--- config.mk ---
export PLATFORM = ihp-sg13g2
export DESIGN_NAME = ex_mem_reg
export DESIGN_NICKNAME = d
export VERILOG_FILES = /design/src/rtl/exmem_pkg.sv /design/src/rtl/ex_branch_cmp.sv /design/src/rtl/ex_mem_reg.sv
export SDC_FILE = /design/constraint.sdc
export NUM_CORES = 1
export LEC_CHECK = 0
export ABC_AREA = 1
export BUFFER_PORTS_ARGS = -buffer_cell sg13g2_buf_1
export CAP_MARGIN = 20
export CORE_MARGIN = 22
export CORE_UTILIZATION = 40
export CTS_CLUSTER_SIZE = 6
export DETAILED_ROUTE_END_ITERATION = 10
export GPL_TIMING_DRIVEN = 0
export HOLD_SLACK_MARGIN = 0.03
export PLACE_DENSITY_LB_ADDON = 0.05
export SLEW_MARGIN = 20
export SYNTH_ARGS = -nofsm -noshare
export SYNTH_HDL_FRONTEND = slang
export SYNTH_SLANG_ARGS = --single-unit
--- constraint.sdc ---
create_clock -name clk -period 6.6 [get_ports clk]
set_input_delay 0.33 -clock clk [delete_from_list [all_inputs] [get_ports clk]]
set_output_delay 0.33 -clock clk [all_outputs]
set_load 0.01 [all_outputs]
--- src/rtl/exmem_pkg.sv ---
// exmem_pkg: shared types for the execute-to-memory register.
// Branch funct3 codes, ALU status bit indices, queued entry layout.
package exmem_pkg;

  localparam int EX_XLEN   = 32;
  localparam int EX_REG_AW = 5;

  localparam logic [2:0] BR_EQ  = 3'b000;
  localparam logic [2:0] BR_NE  = 3'b001;
  localparam logic [2:0] BR_LT  = 3'b100;
  localparam logic [2:0] BR_GE  = 3'b101;
  localparam logic [2:0] BR_LTU = 3'b110;
  localparam logic [2:0] BR_GEU = 3'b111;

  localparam int ST_EQ  = 0;
  localparam int ST_LT  = 1;
  localparam int ST_LTU = 2;

  typedef struct packed {
    logic [EX_XLEN-1:0]   result;
    logic [EX_REG_AW-1:0] rd;
    logic                 reg_write;
    logic                 mem_read;
    logic                 mem_write;
    logic [EX_XLEN-1:0]   store_data;
  } entry_t;

endpackage

--- src/rtl/ex_branch_cmp.sv ---
// ex_branch_cmp: branch/jump resolution from ALU status.
// Produces taken flag, redirect target and the result to queue.
module ex_branch_cmp
  import exmem_pkg::*;
#(
  parameter int XLEN = EX_XLEN
) (
  input  logic [2:0]      alu_status,
  input  logic [2:0]      br_type,
  input  logic [XLEN-1:0] pc,
  input  logic [XLEN-1:0] imm,
  input  logic [XLEN-1:0] alu_out,
  input  logic            is_branch,
  input  logic            is_jump,
  input  logic            jump_reg,
  output logic            taken,
  output logic [XLEN-1:0] target,
  output logic [XLEN-1:0] result
);

  logic            cond;
  logic [XLEN-1:0] rel;
  logic [XLEN-1:0] jtgt;

  assign rel  = pc + imm;
  assign jtgt = jump_reg ? alu_out : rel;

  // Branch condition decoded from funct3 and status bits
  always_comb begin
    cond = 1'b0;
    case (br_type)
      BR_EQ:   cond = alu_status[ST_EQ];
      BR_NE:   cond = ~alu_status[ST_EQ];
      BR_LT:   cond = alu_status[ST_LT];
      BR_GE:   cond = ~alu_status[ST_LT];
      BR_LTU:  cond = alu_status[ST_LTU];
      BR_GEU:  cond = ~alu_status[ST_LTU];
      default: cond = 1'b0;
    endcase
  end

  // Select taken/target/result by instruction class
  always_comb begin
    taken  = 1'b0;
    target = rel;
    result = alu_out;
    unique case (1'b1)
      is_jump: begin
        taken  = 1'b1;
        target = {jtgt[XLEN-1:1], 1'b0};
        result = pc + XLEN'(4);
      end
      is_branch: begin
        taken  = cond;
        target = rel;
      end
      default: begin
        taken = 1'b0;
      end
    endcase
  end

endmodule

--- src/rtl/ex_mem_reg.sv ---
// ex_mem_reg: EX->MEM register with branch redirect.
// EX_MEM_SKID_EN adds a skid entry and a registered in_ready.
module ex_mem_reg
  import exmem_pkg::*;
#(
  parameter int XLEN   = EX_XLEN,
  parameter int REG_AW = EX_REG_AW
) (
  input  logic              clk,
  input  logic              rst,
  input  logic              in_valid,
  output logic              in_ready,
  input  logic [XLEN-1:0]   alu_out,
  input  logic [2:0]        alu_status,
  input  logic [XLEN-1:0]   pc,
  input  logic [XLEN-1:0]   imm,
  input  logic              is_branch,
  input  logic              is_jump,
  input  logic              jump_reg,
  input  logic [2:0]        br_type,
  input  logic [REG_AW-1:0] rd,
  input  logic              reg_write,
  input  logic              mem_read,
  input  logic              mem_write,
  input  logic [XLEN-1:0]   store_data,
  output logic              out_valid,
  input  logic              out_ready,
  output logic [XLEN-1:0]   out_result,
  output logic [REG_AW-1:0] out_rd,
  output logic              out_reg_write,
  output logic              out_mem_read,
  output logic              out_mem_write,
  output logic [XLEN-1:0]   out_store_data,
  output logic              redirect_valid,
  output logic [XLEN-1:0]   redirect_pc
);

  logic            br_taken;
  logic [XLEN-1:0] br_target;
  logic [XLEN-1:0] br_result;
  entry_t          in_entry;
  entry_t          main_q;
  logic            main_valid;
  logic            accept;
  logic            drain;

  ex_branch_cmp #(.XLEN(XLEN)) u_cmp (
    .alu_status (alu_status),
    .br_type    (br_type),
    .pc         (pc),
    .imm        (imm),
    .alu_out    (alu_out),
    .is_branch  (is_branch),
    .is_jump    (is_jump),
    .jump_reg   (jump_reg),
    .taken      (br_taken),
    .target     (br_target),
    .result     (br_result)
  );

  assign in_entry = '{
    result:     br_result,
    rd:         rd,
    reg_write:  reg_write,
    mem_read:   mem_read,
    mem_write:  mem_write,
    store_data: store_data
  };

  assign accept = in_valid & in_ready & ~redirect_valid;
  assign drain  = main_valid & out_ready;

  assign out_valid      = main_valid;
  assign out_result     = main_q.result;
  assign out_rd         = main_q.rd;
  assign out_reg_write  = main_q.reg_write;
  assign out_mem_read   = main_q.mem_read;
  assign out_mem_write  = main_q.mem_write;
  assign out_store_data = main_q.store_data;

`ifdef EX_MEM_SKID_EN
  entry_t skid_q;
  logic   skid_valid;
  logic   skid_next;
  logic   ready_q;
  logic   skid_move;
  logic   main_load;
  logic   skid_load;

  assign in_ready  = ready_q;
  assign skid_move = drain & skid_valid;
  assign main_load = accept & (~main_valid | (drain & ~skid_valid));
  assign skid_load = accept & ~main_load;
  assign skid_next = skid_load | (skid_valid & ~skid_move);

  // Two-entry queue; skid refills main on the draining edge
  always_ff @(posedge clk) begin
    if (rst) begin
      main_q     <= '0;
      main_valid <= 1'b0;
      skid_q     <= '0;
      skid_valid <= 1'b0;
      ready_q    <= 1'b0;
    end else begin
      if (skid_move)
        main_q <= skid_q;
      else if (main_load)
        main_q <= in_entry;
      if (skid_load)
        skid_q <= in_entry;
      main_valid <= skid_move | main_load
                  | (main_valid & ~drain);
      skid_valid <= skid_next;
      ready_q    <= ~skid_next;
    end
  end
`else
  logic up_q;

  assign in_ready = up_q & (~main_valid | out_ready);

  // Single entry; up_q holds in_ready low through reset
  always_ff @(posedge clk) begin
    if (rst) begin
      main_q     <= '0;
      main_valid <= 1'b0;
      up_q       <= 1'b0;
    end else begin
      up_q <= 1'b1;
      if (accept)
        main_q <= in_entry;
      main_valid <= accept | (main_valid & ~drain);
    end
  end
`endif

  // One-cycle redirect pulse for every taken accept
  always_ff @(posedge clk) begin
    if (rst) begin
      redirect_valid <= 1'b0;
      redirect_pc    <= '0;
    end else begin
      redirect_valid <= accept & br_taken;
      if (accept & br_taken)
        redirect_pc <= br_target;
    end
  end

endmodule
==> results.sh <==
export IMPL_clockPowerShare_pct=32.5
export IMPL_status="finished, violations left"
export IMPL_grt_pass1_wl_microns=54280
export IMPL_min_path_type="in2reg"
export IMPL_drc_errors=0
export IMPL_cts_setup_buffers=0
export IMPL_num_vias=7351
export IMPL_portBuffers=254
export IMPL_crit_start="pc[2]"
export IMPL_drt_iter0_markers=334
export IMPL_yosysMostFrequentCell="nand2_1"
export IMPL_die_area_sq_mm=0.04796
export IMPL_period_share_pct=46.04
export IMPL_post_cts_resized=0
export IMPL_post_drt_via_cell_ratio=5.277
export IMPL_cp_num_buf_inv=10
export IMPL_row_count=46
export IMPL_dr_pass1_iters=4
export IMPL_dp_hpwl_microns=32110
export IMPL_cts_tree="built"
export IMPL_cts_root_buffer="buf_8"
export IMPL_antennaDiodeCount=0
export IMPL_grt_antenna_before_repair=0
export IMPL_crit_path_start_kind="primary input"
export IMPL_clk_pin_slew_ns=0.03
export IMPL_numCtsBuffers=17
export IMPL_place_congestion=0.6131
export IMPL_insertion_delay_ns=0.30
export IMPL_final_hold_viol_count=0
export IMPL_antenna_left=0
export IMPL_n_tap_cell=0
export IMPL_internal_power_mw=1.375
export IMPL_ys_seq_elements=107
export IMPL_hp_start="rd[0]"
export IMPL_syn_cell_area_sq_mm=0.01225
export IMPL_cp_top_family="simple AND/OR/NAND/NOR gates"
export IMPL_max_slew_margin_rel_pct=88.01
export IMPL_synthTopCellsByArea="dfrbpq_1, a21oi_1, nand2_1, o21ai_1, inv_1"
export IMPL_cts_sinks=107
export IMPL_setup_viol=0
export IMPL_p_seq_share_pct=54.1
export IMPL_syn_avg_cell_area_sq_um=12.68
export IMPL_crit_path_frequent_cell="nor2_2"
export IMPL_synth_distinct_cells=26
export IMPL_crit_path_end_kind="register"
export IMPL_finalWorstSetupSlack_ns=3.561
export IMPL_fin_skew_ns=0.01087
export IMPL_drv_fanout=1
export IMPL_grt_usage_pct=10.38
export IMPL_die_x_microns=219.0
export IMPL_p_leak_nw=944.9
export IMPL_seq_area_sq_mm=0.005242
export IMPL_cp_slowest_cell="and3_1"
export IMPL_critPathMaxStageDelay_ns=0.16
export IMPL_synth_top_cell_by_area="dfrbpq_1"
export IMPL_fillers=1924
export IMPL_critPathRequiredTime_ns=6.77
export IMPL_synth_main_ff_cell="dfrbpq_1"
export IMPL_cts_buffer_depth=2
export IMPL_num_io_pins=256
export IMPL_wl_microns=37620
export IMPL_swShare_pct=20.73
export IMPL_worst_pin_slew_ns=0.3005
export IMPL_ctsHtreeMaxLevel=4
export IMPL_path_max_fanout=5
export IMPL_power_per_cell_area_mw_per_mm2=108.7
export IMPL_grt_ovfl_total=0
export IMPL_crit_type="in2reg"
export IMPL_ys_top_cells_by_count="nand2_1, a21oi_1, inv_1, o21ai_1, dfrbpq_1"
export IMPL_switchingPower_uw=360.0
export IMPL_critical_path_arrival_ns=3.21
export IMPL_finalCriticalPeriod_ns=3.039
export IMPL_dp_cells=1371
export IMPL_power_mw=1.736
export IMPL_slew_violations=0
export IMPL_pre_cts_slack_ns=3.268
export IMPL_areaGrowthSynthToFinish_pct=30.33
export IMPL_syn_instance_count=966
export IMPL_initial_utilization_pct=40.32
export IMPL_multiInputGateArea_sq_mm=0.005888
export IMPL_fin_hold_ws_ns=0.2269
export IMPL_stdcell_count=1393
export IMPL_grt_pass1_vias=7487
export IMPL_violations="max-fanout violations"
export IMPL_yosysSeqAreaShare_pct=42.79
export IMPL_routedWlPerCell_microns=27.01
export IMPL_rsz0062_at_grt="no"
export IMPL_ctsHoldBuffers=0
export IMPL_fmax_mhz=329.1
export IMPL_tns_ns=0
export IMPL_r2r_start="out_valid$_SDFF_PP0_"
export IMPL_core_area_sq_mm=0.03038
export IMPL_nets=1539
export IMPL_synth_top_area_share_pct=42.79
export IMPL_ir_drop_mv=1.543
export IMPL_p_comb_share_pct=13.4
export IMPL_maxCapViolCount=0
export IMPL_drive_gt1_share_pct=3.661
export IMPL_grt_max_degree=17
export IMPL_ys_warn_count=1
export IMPL_die_height_microns=219.0
==> final cells by class <==
type / count / share of cell area, %
tie: 107 / 4.864
clock inverter: 5 / 0.1705
sequential: 107 / 32.83
multi-input combinational: 675 / 36.88
clock buffer: 17 / 4.693
timing repair buffer: 299 / 13.59
buffer: 47 / 2.250
inverter: 136 / 4.727
==> cell usage in the layout, fill, tap and decap left out <==
| master | count |
|---|---|
| a21o_1 | 6 |
| a21oi_1 | 172 |
| a22oi_1 | 3 |
| and2_1 | 2 |
| and3_1 | 1 |
| buf_1 | 344 |
| buf_16 | 16 |
| buf_2 | 1 |
| buf_8 | 2 |
| dfrbpq_1 | 107 |
| inv_1 | 133 |
| inv_2 | 8 |
| nand2_1 | 186 |
| nand2_2 | 8 |
| nand2b_1 | 27 |
| nand3_1 | 45 |
| nand3b_1 | 2 |
| nor2_1 | 59 |
| nor2_2 | 14 |
| nor2b_1 | 8 |
| nor2b_2 | 1 |
| nor3_2 | 1 |
| o21ai_1 | 111 |
| or2_1 | 7 |
| tiehi | 107 |
| xnor2_1 | 15 |
| xor2_1 | 7 |
==> power groups by stage <==
stage	clock, mW	sequential, mW	combinational [mW]
final	0.565	0.939	0.233
after global routing	0.597	0.941	0.265
after CTS	0.577	0.939	0.235
after detailed placement	0	0.947	0.234
after global placement	0	0.945	0.224
after floorplan	0	0.954	0.123
==> state kept, by name (all words and copies together), names as in the netlist, 5 cells and up <==
name	count
out_result	32
out_store_data	32
redirect_pc	32
out_rd	5
==> worst min-delay path: stages <==
cell and delay [ns]:
buf_1 0.05, o21ai_1 0.08, a21oi_1 0.03
==> path summary, 6_finish.rpt <==
kind | slack, ns | end | cells after the start
max | 3.56 | out_result[31]$_SDFFE_PP0P_ | 39
max reg2reg | 4.64 | redirect_pc[28]$_SDFFE_PP0P_ | 14
min | 0.23 | out_rd[0]$_SDFFE_PP0P_ | 3
min reg2reg | 0.28 | out_store_data[29]$_SDFFE_PP0P_ | 2
==> metal layers <==
metal	track usage [%]	wire length [microns]
Metal5	0	17
Metal4	0.2779	1315
Metal3	17.05	17530
Metal2	25.06	18760
==> stage by stage <==
step	utilization [%]	instance area (sq um)
floorplan	-	13020
global placement	48.93	14860
detailed placement	50.00	15190
CTS	52.56	15970
global route	52.56	15970
finish	52.56	15970
==> cell families (layout without fill, tap and decap cells) <==
kind of cell,Yosys count,after routing,share of synthesized area [%]
simple gates,361,361,23.61
compound gates,292,292,21.84
buf+inv,183,504,9.094
flops,107,107,42.79
xor+xnor,22,22,2.607
other cells,1,107,0.05924
Power figures use the tool's default switching activity.
